`config.mk`:
```
export PLATFORM = asap7
export DESIGN_NAME = puf_challenge_sequencer
export DESIGN_NICKNAME = d
export VERILOG_FILES = /design/src/rtl/puf_ctrl_pkg.sv /design/src/rtl/puf_resp_sync.sv /design/src/rtl/puf_challenge_sequencer.sv
export SDC_FILE = /design/constraint.sdc
export NUM_CORES = 1
export LEC_CHECK = 0
export BUFFER_PORTS_ARGS = -buffer_cell BUFx2_ASAP7_75t_R
export CAP_MARGIN = 20
export CORE_UTILIZATION = 45
export CORNER = BC
export DETAILED_ROUTE_END_ITERATION = 16
export HOLD_SLACK_MARGIN = 12.0
export PLACE_DENSITY_LB_ADDON = 0.3
export SLEW_MARGIN = 20
export SYNTH_ARGS = -nofsm -noshare
export SYNTH_HDL_FRONTEND = slang
export SYNTH_SLANG_ARGS = --single-unit
```
`constraint.sdc`:
```
# times in ps, capacitances in fF
create_clock -name clk -period 190 [get_ports clk]
set_clock_uncertainty 5 [all_clocks]
set_input_delay 0 -clock clk [delete_from_list [all_inputs] [get_ports clk]]
set_output_delay 0 -clock clk [all_outputs]
set_load 1 [all_outputs]
```
`src/rtl/puf_ctrl_pkg.sv`:
```
// Shared types and LFSR helper for the PUF challenge sequencer.
// Pure definitions: no latency, no backpressure.
package puf_ctrl_pkg;

   typedef enum logic [2:0] {
      IDLE,
      SETUP,
      FIRE,
      SAMPLE,
      RELAX,
      DONE
   } state_e;

   localparam int                    LFSR_WIDTH    = 8;
   localparam logic [LFSR_WIDTH-1:0] LFSR_TAPS     = 8'hB8;
   localparam logic [LFSR_WIDTH-1:0] SEED_ZERO_SUB = 8'h01;

   // Fibonacci step: feedback is the parity of the tapped bits 7,5,4,3.
   function automatic logic [LFSR_WIDTH-1:0] lfsr_next(input logic [LFSR_WIDTH-1:0] c);
      return {c[LFSR_WIDTH-2:0], ^(c & LFSR_TAPS)};
   endfunction

endpackage

```
`src/rtl/puf_resp_sync.sv`:
```
// Two-flop synchronizer for the asynchronous PUF response bit.
// Latency 2 cycles, no backpressure.
module puf_resp_sync (
   input  logic clk,
   input  logic rst,
   input  logic d_i,
   output logic q_o
);

   logic [1:0] sync_q;

   always_ff @(posedge clk or posedge rst) begin
      if (rst) begin
         sync_q <= '0;
      end else begin
         sync_q <= {sync_q[0], d_i};
      end
   end

   assign q_o = sync_q[1];

endmodule

```
`src/rtl/puf_challenge_sequencer.sv`:
```
// Drives LFSR challenges into the arbiter PUF and packs RESP_BITS responses into one word.
// RESP_BITS*(SETUP+EVAL+1+RELAX)+1 cycles start to result; result held until resp_ready.
module puf_challenge_sequencer
   import puf_ctrl_pkg::*;
#(
   parameter int RESP_BITS = 32,
   parameter int SETUP_CYC = 4,
   parameter int EVAL_CYC  = 8,
   parameter int RELAX_CYC = 4
) (
   input  logic                  clk,
   input  logic                  rst,
   input  logic                  start_valid,
   output logic                  start_ready,
   input  logic [7:0]            seed,
   output logic                  puf_trigger,
   output logic [7:0]            puf_challenge,
   input  logic                  puf_response,
   output logic                  resp_valid,
   input  logic                  resp_ready,
   output logic [RESP_BITS-1:0]  resp_data,
   output logic                  busy
);

   localparam int MAX_CYC = (SETUP_CYC > EVAL_CYC) ?
                            ((SETUP_CYC > RELAX_CYC) ? SETUP_CYC : RELAX_CYC) :
                            ((EVAL_CYC  > RELAX_CYC) ? EVAL_CYC  : RELAX_CYC);
   localparam int CNT_W   = $clog2(MAX_CYC + 1);
   localparam int BIT_W   = (RESP_BITS > 1) ? $clog2(RESP_BITS) : 1;

   state_e                  state_q, state_d;
   logic [CNT_W-1:0]        cnt_q, cnt_d;
   logic [BIT_W-1:0]        bit_q, bit_d;
   logic [LFSR_WIDTH-1:0]   chal_q, chal_d;
   logic                    trig_q, trig_d;
   logic [RESP_BITS-1:0]    data_q, data_d;
   logic                    resp_sync;

   puf_resp_sync u_sync (
      .clk (clk),
      .rst (rst),
      .d_i (puf_response),
      .q_o (resp_sync)
   );

   always_ff @(posedge clk or posedge rst) begin
      if (rst) begin
         state_q <= IDLE;
         cnt_q   <= '0;
         bit_q   <= '0;
         chal_q  <= '0;
         trig_q  <= 1'b0;
         data_q  <= '0;
      end else begin
         state_q <= state_d;
         cnt_q   <= cnt_d;
         bit_q   <= bit_d;
         chal_q  <= chal_d;
         trig_q  <= trig_d;
         data_q  <= data_d;
      end
   end

   always_comb begin
      state_d = state_q;
      cnt_d   = cnt_q + CNT_W'(1);
      bit_d   = bit_q;
      chal_d  = chal_q;
      data_d  = data_q;
      case (state_q)
         IDLE: begin
            cnt_d = '0;
            if (start_valid) begin
               state_d = SETUP;
               chal_d  = (seed == '0) ? SEED_ZERO_SUB : seed;
               bit_d   = '0;
               data_d  = '0;
            end
         end
         SETUP: begin
            if (cnt_q == CNT_W'(SETUP_CYC - 1)) begin
               state_d = FIRE;
               cnt_d   = '0;
            end
         end
         FIRE: begin
            if (cnt_q == CNT_W'(EVAL_CYC - 1)) begin
               state_d = SAMPLE;
               cnt_d   = '0;
            end
         end
         SAMPLE: begin
            data_d[bit_q] = resp_sync;
            state_d       = RELAX;
            cnt_d         = '0;
         end
         RELAX: begin
            if (cnt_q == CNT_W'(RELAX_CYC - 1)) begin
               cnt_d = '0;
               if (bit_q == BIT_W'(RESP_BITS - 1)) begin
                  state_d = DONE;
               end else begin
                  bit_d   = bit_q + BIT_W'(1);
                  chal_d  = lfsr_next(chal_q);
                  state_d = SETUP;
               end
            end
         end
         DONE: begin
            cnt_d = '0;
            if (resp_ready) begin
               state_d = IDLE;
            end
         end
         default: begin
            state_d = IDLE;
            cnt_d   = '0;
         end
      endcase
      // Trigger is registered from the next state so it leaves a flop with no decode glitches.
      trig_d = (state_d == FIRE);
   end

   assign start_ready   = (state_q == IDLE);
   assign busy          = (state_q != IDLE) && (state_q != DONE);
   assign resp_valid    = (state_q == DONE);
   assign resp_data     = data_q;
   assign puf_trigger   = trig_q;
   assign puf_challenge = chal_q;

endmodule

```
==> flow_results.org, run 1 <==
** Run status
- Outcome :: finished with violations
- The checks that failed: setup timing.

** Timing
- Worst Tran Pin Value :: 134 ps
- Based on the critical path, the design can be clocked at up to 5250 MHz.
- Final hold analysis gives a worst-case slack of 14.4 ps.
- The max-slew violation count was 0.
- For the final routed database, the setup TNS stands at -0.450 ps.
- Setup violations remaining at the end of the flow were counted as 1.
- Counting I/O delays and the setup requirement, the final critical path takes 190 ps.
- Setup repair after global routing could not meet its margin everywhere.
- The hold violation count in the final report is 0.
- Crit share post-route :: 100%
- Max_slew headroom :: 58.1%
- Least setup slack across all paths after layout :: -0.450 ps

** Clocking
- Clock tree synthesis found a total of 55 sinks.
- Clock latency on the worst-skew pair, taken at its later pin, is 44 ps.
- TritonCTS created 5 clock buffers.
- TritonCTS built the clock tree.
- Maximum level of the CTS H-tree :: 2
- The longest clock path from root to sink contains 2 buffers.
- Buffer type at the clock tree root :: BUFx2
- Clock-pin slew was measured on the worst setup and hold paths at 37 ps.

** Drt
- Routed length on M3 :: 514 um
- Post-detailed-routing wire length :: 997 um
- Drt initial violations :: 63
- For this block, wires on M2 add up to 341 um.
- After detailed routing, the number of vias per cell comes to 6.55.
- For this run, the detailed router's first-pass iteration total came to 4.
- Detailed routing inserted a total of 3837 vias.
- Post-detailed-route DRC marker count :: 0
- M4 WL :: 108 um
- The detail route stage leaves a number of antenna-violating nets equal to 0.
- Average wire per cell in the routed design :: 1.70 um

** Finish
- The area growth from synthesis to layout is 26.1%.
- In the final layout, the multi-input gates occupy 22.1 um^2.
- In the final layout, the share of cells above drive strength 1 is 42.6%.
- Post-route cell area :: 60.6 um^2
- FF+latch area :: 20.8 um^2
- Diode count :: 0
- Final #Nets :: 525
- Fill cell total of the finished layout :: 575

** Die
- From bottom edge to top edge, the die measures 12.3 um.
- DIE WIDTH :: 12.3 um
- # IOs :: 57
- The region available for standard cell placement spans 102 um^2.
- Initial standard-cell utilization of the core :: 46.9%
- Total die area :: 152 um^2
- The initialized floorplan defines 37 standard-cell rows.

** Yosys
- Top cells by area in the synthesized netlist :: DFFASRHQNx1, OA211x2, INVx1
- The mapped netlist covers 48.0 um^2.
- In the synthesized netlist the dominant register cell turns out to be DFFASRHQNx1.
- Dominant cell by count in the synthesized netlist :: DFFASRHQNx1
- The top cell type by area accounts for 43.4% of the synthesized area.
- After technology mapping, the gate count stands at 355.
- In the synthesized netlist the async set-or-reset flop fraction comes to 100%.
- The average instance in the mapped netlist occupies 0.135 um^2.
- Number of storage elements in the synthesis netlist :: 55
- For this run, the number of Yosys warnings is 1.
- By count the netlist is led by DFFASRHQNx1, INVx1, NOR2x1, OA211x2, AO21x1.
- Largest area contributor in the synthesized netlist :: DFFASRHQNx1
- Yosys cell types :: 33
- Post-synthesis sequential area ratio :: 43.4%

** Setup path
- Length in cells of the worst reg-to-reg path :: 6
- Among the stages of the critical path, the cell type that occurs most often is BUFx3.
- STA puts the critical path data required time at 185 ps.
- On the critical path, the stage with the largest delay is an instance of DFFASRHQNx1.
- Sequence of cells on the critical path :: BUFx3, INVx1, BUFx3, AND3x1, BUFx2
- Along the worst path, the maximum fanout reaches 9.
- Startpoint type of the worst setup path :: flop
- Critical path's top delay family :: buffers and inverters
- Element type at the critical path end :: output pin
- Number of cells on the critical path :: 5
- The worst setup path is of the reg -> out kind.
- Data arrival time of the worst path :: 185 ps
- Maximum cell stage delay along the critical path :: 52 ps
- The critical path contains buffers and inverters numbering 4 combined.

** Power
- VDD IR-drop max :: 3.90 mV
- Reported leakage power :: 0.0353 uW
- In this run the power density over the cells is 8230 mW/mm^2.
- Total Power Consumption :: 499 uW

** Place
- Summing all placed instances gives a cell area of 56.5 um^2.
- Estimated wirelength of the detail-placed design :: 706 um
- Placer congestion estimate :: 0.556
- Port buffering added 56 buffers.

** Min path
- Number of cells on the worst hold path :: 6
- The worst hold path belongs to the class in -> reg.

** Global route
- Maximum number of pins on one net before global-route repair :: 56
- The first global-routing pass estimated 1.60 mm of wire.
- Vias in the first global route :: 3583
- In the global route stage, overall resource usage came out at 7.93%.
- For this run the aggregate overflow at the end of global routing stands at 0.

** Run
- Count of maximum capacitance violations :: 0
[placed cells by master (no fill, tap or decap), types with 3 or more instances in the layout]
master | Yosys | layout
AND2x2 | 10 | 10
AND3x1 | 20 | 20
AND4x1 | 6 | 4
AO21x1 | 22 | 21
AO21x2 | 8 | 9
AO22x1 | 11 | 11
AOI22x1 | 8 | 8
BUFx2 | 21 | 102
BUFx3 | 9 | 30
BUFx6f | 2 | 3
DFFASRHQNx1 | 55 | 55
INVx1 | 54 | 54
NAND2x1 | 11 | 11
NOR2x1 | 24 | 24
OA211x2 | 23 | 23
OA21x2 | 19 | 19
OAI21x1 | 5 | 5
OR2x2 | 4 | 4
OR3x1 | 13 | 13
OR4x1 | 3 | 3
OR5x1 | 6 | 3
OR5x2 | 0 | 3
TIEHIx1 | 1 | 55
XOR2x2 | 4 | 4
[report_power, final]
part	internal [uW]	leakage, uW	switching (uW)
combinational	21.8	0.0293	32.2
clock	43.3	0.000332	141
sequential	260	0.00575	0.704
total	325	0.0353	173
[logic make-up after synthesis]
kind of cell	share of synthesized area [%]
buffers and inverters	11.0
AND/OR/NAND/NOR	20.0
other	0.0911
XOR/XNOR	2.00
flip-flops	43.4
AO/OA/AOI/OAI	23.5
[timing repair]
item | in CTS | in global routing
hold buffers | 41 | 0
setup endpoints to repair | 8 | 30
resized for setup | 1 | 6
setup buffers | 1 | 3
hold endpoints to repair | 88 | 0
[cell type report]
cell class	count	share of cell area [%]
Timing Repair Buffer	130	16.7
Multi-Input combinational cell	210	36.5
Clock buffer	5	0.602
Tie cell	55	3.97
Sequential cell	55	34.4
Clock inverter	2	0.265
Inverter	55	4.00
Tap cell	74	3.56
[per-layer routing]
metal / up-vias / global-route usage [%] / part of all wire [%]
M7: - / 0 / 0
M2: 2070 / 17.0 / 34
M5: 2 / 1.94 / 3.2
M4: 43 / 2.33 / 11
M3: 265 / 17.3 / 52
M1: 1457 / - / -
M6: 0 / 0 / 0
[worst register-to-register path, delay by kind of cell (launching register included)]
kind | cells | stage delay, ps
and+or+nand+nor | 2 | 41
buffers and inverters | 2 | 36
AOI/OAI and AO/OA | 2 | 57
DFF | 1 | 52
[metrics by stage]
step           util (%)  cells  setup slack (ps)
5_1_grt            59.1    586             -4.30
3_3_place_gp       55.1    534              5.99
2_1_floorplan         -    409              2.41
3_5_place_dp       55.1    534              2.95
6_report           59.1    586            -0.450
4_1_cts            58.8    583             0.819
[worst paths after layout]
check                                            from                         end  slack [ps]
max                              state_q[0]$_DFF_PP0_                  resp_valid        -0.4
min                                       start_valid        bit_q[2]$_DFFE_PP0P_          14
max reg2reg                      state_q[0]$_DFF_PP0_   resp_data[25]$_DFFE_PP0P_        0.08
min reg2reg                u_sync.sync_q[0]$_DFF_PP0_  u_sync.sync_q[1]$_DFF_PP0_          27
max in group asynchronous                         rst       puf_trigger$_DFF_PP0_         128
min in group asynchronous                         rst    resp_data[9]$_DFFE_PP0P_          15
[sequential cells by signal, summed over array words and instances (netlist names)]
register,count
resp_data,32
cnt_q,4
u_sync.sync_q,2
state_q,3
puf_trigger,1
puf_challenge,8
bit_q,5
(Power assumes the default switching activity.)
==> inputs of run 2 (changes only) <==
clock period = 230 ps   (was 190 ps; I/O delays follow)
==> run 2 against run 1 <==
Against the previous run: the flow now finishes without violations; non-clock buffer count shrank 18; sequential power shrank 17%; worst setup slack gained 9.3 ps; final area shrank 2.6%; total power shrank 11%; critical path depth is the same; worst hold slack gained 0.85 ps; core utilization shrank 1.6 points; sequential cell count is the same; largest cell class unchanged; largest power group unchanged.
==> flow_results.org, run 2 (same netlist as run 1, synthesis figures left out) <==
** Global route
- Total Routing Usage GR :: 7.75% (-0.18 points)
- The total global routing overflow is 0 (unchanged).
- Maximum number of pins on one net before global-route repair :: 56 (unchanged)
- Vias in the first global route :: 3380 (-5.7%)
- The wire length of the first global-routing pass is 1.55 mm (-3.1%).

** Place
- The HPWL reported at the end of detailed placement is 676 um (-4.3%).
- The number of buffer cells added on primary ports is 56 (unchanged).
- The routability congestion estimate from global placement is 0.535 (-3.7%).
- The worst setup slack after placement came to 22.5 ps (+19.5 ps).

** Setup path
- Largest fanout on the critical path :: 37 (+28)
- The largest individual stage delay along the critical path comes from the cell DFFASRHQNx1.
- The required arrival time at the worst endpoint came to 255 ps (+70 ps).
- Element type at the critical path end :: flop
- The largest stage delay on the critical path was 68 ps (+16 ps).
- In this run the critical register-to-register path is captured at resp_data[13]$_DFFE_PP0P_.
- Sequence of cells on the critical path :: AND3x1, NAND2x2, BUFx3, AOI22x1, NOR2x1
- Length in cells of the worst reg-to-reg path :: 5 (-1)
- Worst R2R Start :: state_q[1]$_DFF_PP0_
- STA classifies the critical path startpoint as a flop.
- The register-to-register setup slack came to 9 ps (+9 ps).
- Critical path class :: reg -> reg
- The endpoint arrival time on the critical path is 246 ps (+61 ps).

** Clocking
- Clock-pin slew of the registers on the worst-case setup and hold paths :: 35 ps (about the same)
- The number of clock sinks seen by CTS is 55 (unchanged).
- Worst-skew pair later-pin latency :: 44 ps (about the same)
- The total clock buffers created by CTS is 5 (unchanged).
- Maximum number of buffers from clock root to sink :: 2 (unchanged)
- TritonCTS clock tree :: built
- Maximum level of the CTS H-tree :: 2 (unchanged)
- The tree is rooted in a BUFx2.

** Drt
- The average wire length per cell after detail routing was 1.68 um (-1.1%).
- Drt initial violations :: 50 (-21%)
- Post-detailed-routing wire length :: 957 um (-4.0%)
- The via count is 3686 (-3.9%).
- The number of iterations in the first detailed-routing pass was 2 (-2).
- The total DRC errors in the routed layout was 0 (unchanged).
- Remaining antenna violation count after routing :: 0 (unchanged)
- Routed length on M3 :: 479 um (-6.8%)
- The length of routed M4 wiring was 99 um (-8.3%).
- Top routing layer in use :: M5
- M2 Routed Length :: 341 um (unchanged)
- Drt via density :: 6.48 (-1.1%)

** Finish
- Most common cell after layout, fill and taps aside :: BUFx2
- Share of final-layout standard cells stronger than drive strength 1 :: 39.4% (-3.2 points)
- Diode count :: 0 (unchanged)
- Final #Nets :: 507 (-3.4%)
- The flip-flop count of the largest register, all copies and words added was 32 (unchanged).
- The library cells used most frequently in the layout, excluding fill and tap cells, are BUFx2, DFFASRHQNx1, TIEHIx1, INVx1, NOR2x1.
- Area growth, synth to finish :: 22.8%

** Timing
- The final critical-path setup slack was 8.89 ps (+9.34 ps).
- The actual transition at the worst max-transition pin came to 132 ps (-2.33 ps).
- The worst-case headroom to the max-slew limit was 58.9% (+0.73 points).
- Crit share post-route :: 96.1%
- The hold violation count in the final report came to 0 (unchanged).
- Fmax achieved :: 4520 MHz
- Setup tns final :: 0 ps (+0.450 ps)
- Fin crit period :: 221 ps
- Final count of pins violating max slew :: 0 (unchanged)
- Setup violators final :: 0 (-1)
- Setup repair after global routing missed its margin :: no

** Power
- The largest vdd supply drop came to 3.38 mV (-13%).
- Internal Power :: 303 uW (-6.7%)
- The switching power share of the total came to 31.8% (-3.0 points).
- Reported leakage power :: 0.0330 uW (-6.7%)
- Reg power frac :: 48.5% (-3.8 points)
- The net load switching power is 141 uW (-18%).
- Power per unit of standard cell area :: 7540 mW/mm^2 (-8.4%)
- The logic gate share of total power is 9.4% (-1.4 points).
- The clock power share came to 42.0% (+5.1 points).

** Min path
- In this run the worst hold path is classified as in -> async.

** Die
- Number of placement rows :: 37 (unchanged)
- The die height was 12.3 um (unchanged).
- Total die area :: 152 um^2 (unchanged)
- The initial cell density of the core is 46.9% (unchanged).
- The die extent in x was 12.3 um (unchanged).
- The I/O pin total came to 57 (unchanged).
- CORE AREA :: 102 um^2 (unchanged)

** Run
- Count of maximum capacitance violations :: 0 (unchanged)

** Run status
- The flow ran to the end, and the final reports show no timing, DRC or antenna violations.
[run 2: metrics by stage]
step	total power (uW)	std cells	util (%)	hold WS [ps]	cell area, um^2
3_3_place_gp	253	517	53.5	-3.93	54.8
5_1_grt	459	569	57.6	14.0	59.0
4_1_cts	447	568	57.3	14.4	58.8
3_5_place_dp	253	517	53.5	-3.87	54.8
6_report	445	569	57.6	15.2	59.0
2_1_floorplan	244	409	-	-15.0	50.4
[run 2: routing by layer]
metal | GRT usage, % | up-vias
M7 | 0 | -
M6 | 0 | 0
M5 | 2.16 | 0
M4 | 2.22 | 41
M3 | 16.3 | 240
M2 | 17.1 | 1983
M1 | - | 1422
[run 2: critical path, delay by kind of cell, from the launching register on]
kind            cells  cell delay, ps
simple gates        3              78
compound gates      1              11
buf+inv             1              31
flops               1              68
[run 2: power by group through the flow]
stage	Sequential [uW]	Clock (uW)	Combinational, uW
after floorplan	223	0	21.5
after global placement	223	0	29.8
after detailed placement	223	0	29.9
after CTS	216	190	41.3
after global routing	216	198	44.7
final	216	187	41.9
[run 2: cell type report]
class                   count  area [um^2]
flip-flops and latches     55         20.8
clock buffers               7        0.714
inverters                  55         2.42
clock inverters             1       0.0875
repair buffers            112         8.35
fillers                   549         43.5
tie cells                  55         2.41
multi-input cells         210         22.0
well taps                  74         2.16
[run 2: how the worst max path moves through the flow]
stage / from / end / slack, ps / cells after the start
2_1_floorplan: state_q[1]$_DFF_PP0_ / resp_data[4]$_DFFE_PP0P_ / 42 / 6
3_3_place_gp: bit_q[2]$_DFFE_PP0P_ / puf_challenge[5]$_DFFE_PP0P_ / 25 / 4
3_5_place_dp: bit_q[2]$_DFFE_PP0P_ / puf_challenge[7]$_DFFE_PP0P_ / 22 / 4
4_1_cts: state_q[0]$_DFF_PP0_ / puf_challenge[0]$_DFFE_PP0P_ / 4 / 8
5_1_grt: state_q[1]$_DFF_PP0_ / resp_data[13]$_DFFE_PP0P_ / 3 / 5
6_report: state_q[1]$_DFF_PP0_ / resp_data[13]$_DFFE_PP0P_ / 9 / 5
[run 2: repair_timing]
action,CTS,global route
setup endpoints to repair,0,1
hold endpoints to repair,74,0
gates resized for setup,0,1
hold buffers,43,0
setup buffers,0,1
